`src/rtl/ekf_stage_sequencer_pkg.sv`:
```
// rtl/ekf_stage_sequencer_pkg.sv - stage codes, data format and state type for the EKF stage sequencer
package ekf_stage_sequencer_pkg;

    // Command codes understood by the EKF-SLAM core on stage_val
    localparam logic [2:0] STAGE_IDLE  = 3'b000;
    localparam logic [2:0] STAGE_PRD   = 3'b001;
    localparam logic [2:0] STAGE_NEW   = 3'b010;
    localparam logic [2:0] STAGE_UPD   = 3'b011;
    localparam logic [2:0] STAGE_ASSOC = 3'b100;

    // Operand format: sign + integer bits + fraction bits
    localparam int DATA_INT_BIT = 12;
    localparam int DATA_DEC_BIT = 19;
    localparam int DATA_W       = 1 + DATA_INT_BIT + DATA_DEC_BIT;

    typedef enum logic [2:0] {
        ST_IDLE,
        ST_OBS_FETCH,
        ST_ISSUE,
        ST_WAIT,
        ST_NEXT
    } seq_state_e;

endpackage

```
`src/rtl/ekf_stage_sequencer.sv`:
```
// rtl/ekf_stage_sequencer.sv - orders PRD/NEW/ASSOC/UPD commands to the EKF core from odometry and scans
module ekf_stage_sequencer
    import ekf_stage_sequencer_pkg::*;
#(
    parameter int RSA_DW       = DATA_W,
    parameter int ROW_LEN      = 10,
    parameter int PRD_PER_SCAN = 10,
    parameter int STAGE_HOLD   = 2,
    parameter int MAX_LM       = 1023
) (
    input  logic              clk,
    input  logic              sys_rst_n,
    input  logic              seq_en,
    input  logic              odo_valid,
    output logic              odo_ready,
    input  logic [RSA_DW-1:0] odo_vlr,
    input  logic [RSA_DW-1:0] odo_alpha,
    input  logic              obs_valid,
    output logic              obs_ready,
    input  logic [RSA_DW-1:0] obs_rk,
    input  logic [RSA_DW-1:0] obs_phi,
    input  logic              obs_last,
    output logic [2:0]        stage_val,
    output logic [RSA_DW-1:0] vlr,
    output logic [RSA_DW-1:0] alpha,
    output logic [RSA_DW-1:0] rk,
    output logic [RSA_DW-1:0] phi,
    input  logic              stage_rdy,
    input  logic              assoc_new,
    output logic [ROW_LEN-1:0] landmark_num,
    output logic              busy,
    output logic              err
);

    localparam int PW = $clog2(PRD_PER_SCAN + 1);
    localparam int HW = $clog2(STAGE_HOLD + 1);
    localparam logic [PW-1:0]      PRD_LIM  = PW'(PRD_PER_SCAN);
    localparam logic [HW-1:0]      HOLD_LIM = HW'(STAGE_HOLD);
    localparam logic [ROW_LEN-1:0] LM_LIM   = ROW_LEN'(MAX_LM);

    seq_state_e         state_q, state_d;
    logic [2:0]         cmd_q, cmd_d;
    logic [2:0]         stage_val_q, stage_val_d;
    logic [HW-1:0]      hold_cnt_q, hold_cnt_d;
    logic [PW-1:0]      prd_cnt_q, prd_cnt_d;
    logic               first_scan_q, first_scan_d;
    logic               last_q, last_d;
    logic [ROW_LEN-1:0] lm_q, lm_d;
    logic               err_q, err_d;
    logic               busy_q, busy_d;
    logic               odo_ready_q, odo_ready_d;
    logic               obs_ready_q, obs_ready_d;
    logic [RSA_DW-1:0]  vlr_q, vlr_d, alpha_q, alpha_d, rk_q, rk_d, phi_q, phi_d;

    logic odo_hs;
    logic obs_hs;

    assign odo_hs = odo_valid && odo_ready_q;
    assign obs_hs = obs_valid && obs_ready_q;

    // Next-state, command and counter logic; a NEW that would overflow the landmark table is dropped
    always_comb begin
        state_d      = state_q;
        cmd_d        = cmd_q;
        stage_val_d  = stage_val_q;
        hold_cnt_d   = hold_cnt_q;
        prd_cnt_d    = prd_cnt_q;
        first_scan_d = first_scan_q;
        last_d       = last_q;
        lm_d         = lm_q;
        err_d        = err_q;
        vlr_d        = vlr_q;
        alpha_d      = alpha_q;
        rk_d         = rk_q;
        phi_d        = phi_q;

        case (state_q)
            ST_IDLE: begin
                stage_val_d = STAGE_IDLE;
                if (stage_rdy) err_d = 1'b1;
                if (odo_hs) begin
                    vlr_d       = odo_vlr;
                    alpha_d     = odo_alpha;
                    cmd_d       = STAGE_PRD;
                    stage_val_d = STAGE_PRD;
                    hold_cnt_d  = HW'(1);
                    state_d     = ST_ISSUE;
                end else if (seq_en && (prd_cnt_q >= PRD_LIM)) begin
                    state_d = ST_OBS_FETCH;
                end
            end
            ST_OBS_FETCH: begin
                stage_val_d = STAGE_IDLE;
                if (stage_rdy) err_d = 1'b1;
                if (obs_hs) begin
                    rk_d   = obs_rk;
                    phi_d  = obs_phi;
                    last_d = obs_last;
                    if (first_scan_q && (lm_q == LM_LIM)) begin
                        err_d   = 1'b1;
                        state_d = ST_NEXT;
                    end else begin
                        cmd_d       = first_scan_q ? STAGE_NEW : STAGE_ASSOC;
                        stage_val_d = first_scan_q ? STAGE_NEW : STAGE_ASSOC;
                        hold_cnt_d  = HW'(1);
                        state_d     = ST_ISSUE;
                    end
                end
            end
            ST_ISSUE: begin
                if (stage_rdy) err_d = 1'b1;
                // Entered with hold_cnt=0 after an ASSOC, which inserts one quiet cycle before re-issue
                if (hold_cnt_q < HOLD_LIM) begin
                    stage_val_d = cmd_q;
                    hold_cnt_d  = hold_cnt_q + HW'(1);
                end else begin
                    stage_val_d = STAGE_IDLE;
                    hold_cnt_d  = '0;
                    state_d     = ST_WAIT;
                end
            end
            ST_WAIT: begin
                stage_val_d = STAGE_IDLE;
                if (stage_rdy) begin
                    case (cmd_q)
                        STAGE_PRD: begin
                            prd_cnt_d = prd_cnt_q + PW'(1);
                            state_d   = ST_IDLE;
                        end
                        STAGE_NEW: begin
                            lm_d    = lm_q + ROW_LEN'(1);
                            state_d = ST_NEXT;
                        end
                        STAGE_ASSOC: begin
                            hold_cnt_d = '0;
                            if (!assoc_new) begin
                                cmd_d   = STAGE_UPD;
                                state_d = ST_ISSUE;
                            end else if (lm_q == LM_LIM) begin
                                err_d   = 1'b1;
                                state_d = ST_NEXT;
                            end else begin
                                cmd_d   = STAGE_NEW;
                                state_d = ST_ISSUE;
                            end
                        end
                        default: state_d = ST_NEXT;
                    endcase
                end
            end
            ST_NEXT: begin
                stage_val_d = STAGE_IDLE;
                if (last_q) begin
                    prd_cnt_d    = '0;
                    first_scan_d = 1'b0;
                    state_d      = ST_IDLE;
                end else begin
                    state_d = ST_OBS_FETCH;
                end
            end
            default: begin
                stage_val_d = STAGE_IDLE;
                state_d     = ST_IDLE;
            end
        endcase
    end

    // Ready and busy are decided from the upcoming state so they are registered and mutually exclusive
    always_comb begin
        odo_ready_d = (state_d == ST_IDLE) && seq_en && (prd_cnt_d < PRD_LIM);
        obs_ready_d = (state_d == ST_OBS_FETCH);
        busy_d      = (state_d != ST_IDLE);
    end

    // State and output registers; reset abandons any command in flight
    always_ff @(posedge clk or negedge sys_rst_n) begin
        if (!sys_rst_n) begin
            state_q      <= ST_IDLE;
            cmd_q        <= STAGE_IDLE;
            stage_val_q  <= STAGE_IDLE;
            hold_cnt_q   <= '0;
            prd_cnt_q    <= '0;
            first_scan_q <= 1'b1;
            last_q       <= 1'b0;
            lm_q         <= '0;
            err_q        <= 1'b0;
            busy_q       <= 1'b0;
            odo_ready_q  <= 1'b0;
            obs_ready_q  <= 1'b0;
            vlr_q        <= '0;
            alpha_q      <= '0;
            rk_q         <= '0;
            phi_q        <= '0;
        end else begin
            state_q      <= state_d;
            cmd_q        <= cmd_d;
            stage_val_q  <= stage_val_d;
            hold_cnt_q   <= hold_cnt_d;
            prd_cnt_q    <= prd_cnt_d;
            first_scan_q <= first_scan_d;
            last_q       <= last_d;
            lm_q         <= lm_d;
            err_q        <= err_d;
            busy_q       <= busy_d;
            odo_ready_q  <= odo_ready_d;
            obs_ready_q  <= obs_ready_d;
            vlr_q        <= vlr_d;
            alpha_q      <= alpha_d;
            rk_q         <= rk_d;
            phi_q        <= phi_d;
        end
    end

    assign odo_ready    = odo_ready_q;
    assign obs_ready    = obs_ready_q;
    assign stage_val    = stage_val_q;
    assign vlr          = vlr_q;
    assign alpha        = alpha_q;
    assign rk           = rk_q;
    assign phi          = phi_q;
    assign landmark_num = lm_q;
    assign busy         = busy_q;
    assign err          = err_q;

endmodule

```
`config.mk`:
```
export PLATFORM = ihp-sg13g2
export DESIGN_NAME = ekf_stage_sequencer
export DESIGN_NICKNAME = d
export VERILOG_FILES = /design/src/rtl/ekf_stage_sequencer_pkg.sv /design/src/rtl/ekf_stage_sequencer.sv
export SDC_FILE = /design/constraint.sdc
export NUM_CORES = 1
export LEC_CHECK = 0
export BUFFER_PORTS_ARGS = -buffer_cell sg13g2_buf_2
export CORE_MARGIN = 25
export CORE_UTILIZATION = 53
export DETAILED_ROUTE_END_ITERATION = 6
export GPL_ROUTABILITY_DRIVEN = 0
export PLACE_DENSITY = 0.87
export RECOVER_POWER = 50
export SLEW_MARGIN = 5
export SYNTH_ARGS = -nofsm -noshare
export SYNTH_HDL_FRONTEND = slang
export SYNTH_SLANG_ARGS = --single-unit
```
`constraint.sdc`:
```
create_clock -name clk -period 3.6 [get_ports clk]
set_input_delay 0.72 -clock clk [delete_from_list [all_inputs] [get_ports clk]]
set_output_delay 0.72 -clock clk [all_outputs]
set_load 0.05 [all_outputs]
```
==> flow_summary.toml, run 1 <==
[outcome]
outcome = "finished with violations"
violations = "max-fanout violations"

[logic_synthesis]
synth_common_cells = "dfrbpq_1 (159), mux2_1 (134), nand2_1 (17), buf_2 (15), nor2_1 (13)"
yosysUniqueCellTypes = 31
yosys-top-cells-area = "dfrbpq_1 (67%), mux2_1 (21%), buf_2 (1.2%)"
syn_area_um2 = 11700
syn_nets = 572
synth_seq_cells = 159
synth_warnings = 1
netlist_instances = 436
netlist.area_leader.share = 0.666
ys.flop_type = "dfrbpq_1"
avgSynthCellArea_um2 = 26.8
yosys.cell_count.top_type = "dfrbpq_1"
ys_seq_area_frac = 0.666
yosysTopAreaCell = "dfrbpq_1"

[power_and_ir_drop]
vdd_drop_max_mv = 5.06
pwr-share-seq = 0.455
p_sw_mw = 2.64
powerDensity_nw_per_um2 = 528
p_leak_nw = 486
p_sw_frac = 0.320
clkPwrFrac = 0.228
p_int_mw = 5.62
p_comb_frac = 0.316

[floorplanning]
num_rows = 38
num_io_pins = 281
dieHeight_um = 199
start_util = 0.551
nWellTaps = 0
dieArea_um2 = 39400
die_width_um = 199
core_um2 = 21200

[routing]
postRouteAntennaNets = 0
drt_iter0_markers = 202
post_drt_wl_per_cell_um = 37.5
routed_wl_um = 29800
via_count = 4703
drt_first_pass_iters = 4
drc = 0
viasPerCell = 5.92

[timing]
setup_violations = 0
final.period_utilization = 0.567
finalCriticalPeriod_ns = 2.04
hold_viol_final = 0
worst_pin_slew_ns = 0.633
timing.fmax_ghz = 0.490
grt_setup_unrepaired = "no"
finalSetupTns_ns = 0
drv_fanout = 1
fin_skew_ns = 0.00561
timing.slew.headroom = 0.748
slew_viol_final = 0

[clock_tree]
cts_tree = "done"
cts_setup_buffers = 0
ctsHoldBuffers = 0
path_clk_slew_ns = 0.03
cts_buffers = 49
insertion_delay_ns = 0.36
cts-root-buf = "buf_8"
cts.path.max_buffers = 3
clock_sinks = 159
cts_resized = 0
htreeDepth = 5

[critical_path]
critPathMostFrequentCell = "buf_1"
critPathMaxStageDelay_ns = 0.36
cp_data_required_time_ns = 3.84
reg2reg_slack_ns = 1.74
cp.arrival_ns = 2.28
worst_path_max_delay_cell = "nor4_1"
critical_path_class = "input pin to flop"
worstSetupStartpointType = "input pin"
crit_fanout = 8
crit_chain = "buf_2, nand2_1, nor4_1, buf_1, buf_1, buf_1, mux2_1"
crit_path_end_kind = "flop"

[finish]
fin_cells = 795
fin_util = 0.738
finalNetCount = 932
antenna_cells = 0
nFillCells = 849
syn_to_final_growth_pct = 34.0
drive_above_1_share = 0.318

[grt]
busiest_layer = "Metal2"
overflow = 0
antenna_found_initial = 0
grtUsagemetal2 = 0.243
grt_pass1_wl_um = 42100
grt_max_degree = 17
track_usage = 0.0985
use_metal4 = 0
grt_pass1_vias = 5004
grt_use_metal3 = 0.160

[placed_design]
place_inst = 745
dp_hpwl_um = 24000
portBuffers = 280

[hold_path]
hp-class = "flop to flop"

[flow_run]
max-cap-violations = 0
[placed cells by master (no fill, tap or decap), types with 6 or more instances in the layout]
master,Yosys,routed
nor2_1,13,13
nand2_1,17,17
buf_8,2,33
xnor2_1,7,7
buf_16,1,16
inv_1,9,10
o21ai_1,7,7
a21oi_1,7,7
nor4_1,4,7
a21o_1,6,6
buf_1,3,130
nand2b_1,6,6
mux2_1,134,134
buf_2,15,202
nand3_1,7,7
dfrbpq_1,159,159
[per-stage QoR]
step / hold slack [ns] / power [mW] / instance area [um^2] / worst slack [ns]
after floorplan: 0.266 / 5.58 / 11700 / 2.02
after global placement: 0.279 / 6.41 / 14300 / 1.33
after detailed placement: 0.290 / 6.48 / 14300 / 1.18
after CTS: 0.298 / 8.40 / 15800 / 1.55
after global routing: 0.309 / 8.54 / 15700 / 1.43
final: 0.295 / 8.26 / 15700 / 1.56
[final timing paths]
kind                              start              end  cells past startpoint
min in group asynchronous     sys_rst_n  landmark_num[3]                      1
setup / recovery              odo_valid           vlr[2]                      7
hold reg to reg            prd_cnt_q[0]     prd_cnt_q[0]                      1
hold / removal             prd_cnt_q[0]     prd_cnt_q[0]                      1
setup reg to reg             state_q[0]           vlr[2]                      6
max in group asynchronous     sys_rst_n        alpha[31]                      5
[cell families (layout without fill, tap and decap cells)]
| family | count (synthesis) | after routing | share of synthesized area |
|---|---|---|---|
| buffers and inverters | 32 | 391 | 0.0281 |
| and+or+nand+nor | 78 | 78 | 0.0647 |
| AOI/OAI and AO/OA | 22 | 22 | 0.0195 |
| muxes | 134 | 134 | 0.208 |
| DFF | 159 | 159 | 0.666 |
| xor gates and xnor gates | 11 | 11 | 0.0137 |
[registers in the layout (all words and copies together) (netlist names), 2 cells and up]
name          count
alpha            32
cmd_q             3
hold_cnt_q        2
landmark_num     10
phi              32
prd_cnt_q         4
rk               32
stage_val         3
state_q           3
vlr              32
[layer usage]
layer   up-vias  wire length [um]
Metal1     2383                 -
Metal2     2241             15400
Metal3       79             13900
Metal4        0               498
Metal5        -                 0
[power by group through the flow]
| stage | sequential [mW] | combinational (mW) | clock (mW) |
|---|---|---|---|
| 2_1_floorplan | 4.89 | 0.685 | 0 |
| 3_3_place_gp | 3.75 | 2.66 | 0 |
| 3_5_place_dp | 3.78 | 2.70 | 0 |
| 4_1_cts | 3.77 | 2.72 | 1.90 |
| 5_1_grt | 3.82 | 2.72 | 1.99 |
| 6_report | 3.76 | 2.62 | 1.89 |
[layout make-up]
type / count / area [um^2] / area share
Clock buffer: 49 / 1500 / 0.0960
Clock inverter: 1 / 5.44 / 0.000347
Inverter: 9 / 49.0 / 0.00313
Multi-Input combinational cell: 245 / 3540 / 0.226
Sequential cell: 159 / 7790 / 0.497
Timing Repair Buffer: 332 / 2780 / 0.177
[critical path, delay by kind of cell]
kind / cells / cell delay [ns]
buffers and inverters: 4 / 0.85
multiplexers: 1 / 0.23
AND/OR/NAND/NOR: 2 / 0.47
No activity file was read; power rests on OpenSTA's default activity.
==> inputs of run 2 (changes only) <==
Settings changed: CORE_UTILIZATION 53 to 49, PLACE_DENSITY 0.87 to 0.81.
Clock period 3.6 ns to 2.1 ns, I/O delays scaled along.
==> run 2 against run 1 <==
  * Power grew 72%
  * Clock skew rose by 0.0066 ns
  * The run still ends with max-fanout violations unresolved
  * Worst setup slack got worse by 1.0 ns
  * Critical path depth is 1 lower
  * Sequential share of layout area fell by 0.62 points
  * Flip-flop and latch count unchanged
  * Routed wire length is 1.7% lower
  * Cell count rose by 0.63%
==> flow_summary.toml, run 2 (same netlist as run 1, synthesis figures left out) <==
[routing]
viasPerCell = 5.85
drc = 0
drt_iter0_markers = 203
metal2_length_um = 15400
metal3_length_um = 13400
drt_first_pass_iters = 4
post_drt_wl_per_cell_um = 36.6
metal4WireLength_um = 505
via_count = 4676
postRouteAntennaNets = 0
routed_wl_um = 29300

[floorplanning]
die_width_um = 204
nWellTaps = 0
num_rows = 40
core_um2 = 23200
dieArea_um2 = 41800
num_io_pins = 281
dieHeight_um = 204
start_util = 0.504

[power_and_ir_drop]
powerDensity_nw_per_um2 = 897
p_leak_nw = 598
vdd_drop_max_mv = 6.16
p_comb_frac = 0.319
p_int_mw = 9.70
p_sw_frac = 0.318
clkPwrFrac = 0.227
p_sw_mw = 4.53
pwr-share-seq = 0.453

[timing]
hold_ws_ns = 0.234
drv_fanout = 1
timing.fmax_ghz = 0.646
fin_skew_ns = 0.0122
grt_setup_unrepaired = "no"
hold_viol_final = 0
worst_pin_slew_ns = 0.467
setup_violations = 0
finalSetupTns_ns = 0
slew_viol_final = 0
final.period_utilization = 0.737
timing.slew.headroom = 0.814
finalCriticalPeriod_ns = 1.55

[critical_path]
reg2reg_to = "landmark_num[5]"
crit_buf_inv = 1
cp_data_required_time_ns = 2.35
critPathMaxStageDelay_ns = 0.28
reg2reg_slack_ns = 0.55
critical_path_class = "flop to flop"
worst_path_max_delay_cell = "nand3b_1"
cp_top_family = "simple AND/OR/NAND/NOR gates"
crit_fanout = 6
worstSetupStartpointType = "flop"
timing.rr.start = "state_q[2]"
cp.arrival_ns = 1.79
crit_chain = "buf_1, nand3b_1, nor4_2, and3_1, nand4_1, xnor2_1"
crit_path_end_kind = "flop"
reg2regPathDepth = 6

[grt]
grt_pass1_wl_um = 42100
track_usage = 0.0922
antenna_found_initial = 0
grt_max_degree = 17
overflow = 0
grt_pass1_vias = 5060

[clock_tree]
insertion_delay_ns = 0.38
path_clk_slew_ns = 0.03
cts.path.max_buffers = 3
cts_resized = 0
ctsHoldBuffers = 0
clock_sinks = 159
cts_tree = "done"
cts_buffers = 49
cts_setup_buffers = 0
htreeDepth = 5
cts-root-buf = "buf_8"

[finish]
nFillCells = 1030
final_cell_mix = "buf_2 (216), dfrbpq_1 (159), mux2_1 (134)"
finalNetCount = 937
drive_above_1_share = 0.348
final_area_um2 = 15900
syn_to_final_growth_pct = 35.7
antenna_cells = 0
layout_commonest_cell = "buf_2"
fin_util = 0.683

[hold_path]
hp-class = "input pin to flop"
min_path_cells = 2
holdPathEnd = "phi[23]"
hold_start = "obs_phi[23]"

[placed_design]
portBuffers = 280
dpl-instance-area_um2 = 14500
dp_hpwl_um = 23500

[flow_run]
max-cap-violations = 0

[outcome]
outcome = "finished with violations"
violations = "max-fanout violations"
[run 2: final cells by class]
type | count | area [um^2] | share of cell area
clock buffer | 49 | 1500 | 0.0948
clock inverter | 1 | 5.44 | 0.000343
inverter | 9 | 49.0 | 0.00309
multi-input combinational | 245 | 3580 | 0.225
sequential | 159 | 7790 | 0.491
timing repair buffer | 337 | 2940 | 0.185
[run 2: metal layers]
| metal | global-route usage | part of all wire |
|---|---|---|
| Metal5 | 0 | 0 |
| Metal2 | 0.230 | 0.53 |
| Metal4 | 0 | 0.017 |
| Metal3 | 0.148 | 0.46 |
[run 2: worst max-delay path by stage]
stage	end	cells after the start	slack, ns	start
2_1_floorplan	landmark_num[5]	6	0.82	stage_rdy
3_3_place_gp	rk[10]	6	0.43	obs_valid
3_5_place_dp	rk[16]	6	0.38	obs_valid
4_1_cts	landmark_num[5]	6	0.57	state_q[2]
5_1_grt	landmark_num[5]	6	0.46	state_q[2]
6_report	landmark_num[5]	6	0.55	state_q[2]
[run 2: power groups by stage]
| stage | combinational [mW] | clock (mW) | sequential [mW] |
|---|---|---|---|
| floorplan | 1.17 | 0 | 8.38 |
| global placement | 4.61 | 0 | 6.42 |
| detailed placement | 4.67 | 0 | 6.47 |
| CTS | 4.71 | 3.27 | 6.46 |
| global route | 4.75 | 3.41 | 6.55 |
| finish | 4.54 | 3.24 | 6.45 |
[run 2: worst reg2reg max path, stage delays in order (launching register included)]
cell      delay (ns)
dfrbpq_1        0.20
buf_1           0.13
nand3b_1        0.28
nor4_2          0.27
and3_1          0.24
nand4_1         0.18
xnor2_1         0.12
[run 2: stage by stage]
stage               instances  power [mW]  setup WS [ns]
CTS                       800        14.4          0.572
global placement          750        11.0          0.428
finish                    800        14.2          0.552
global route              800        14.7          0.458
detailed placement        750        11.1          0.383
floorplan                 436        9.56          0.816
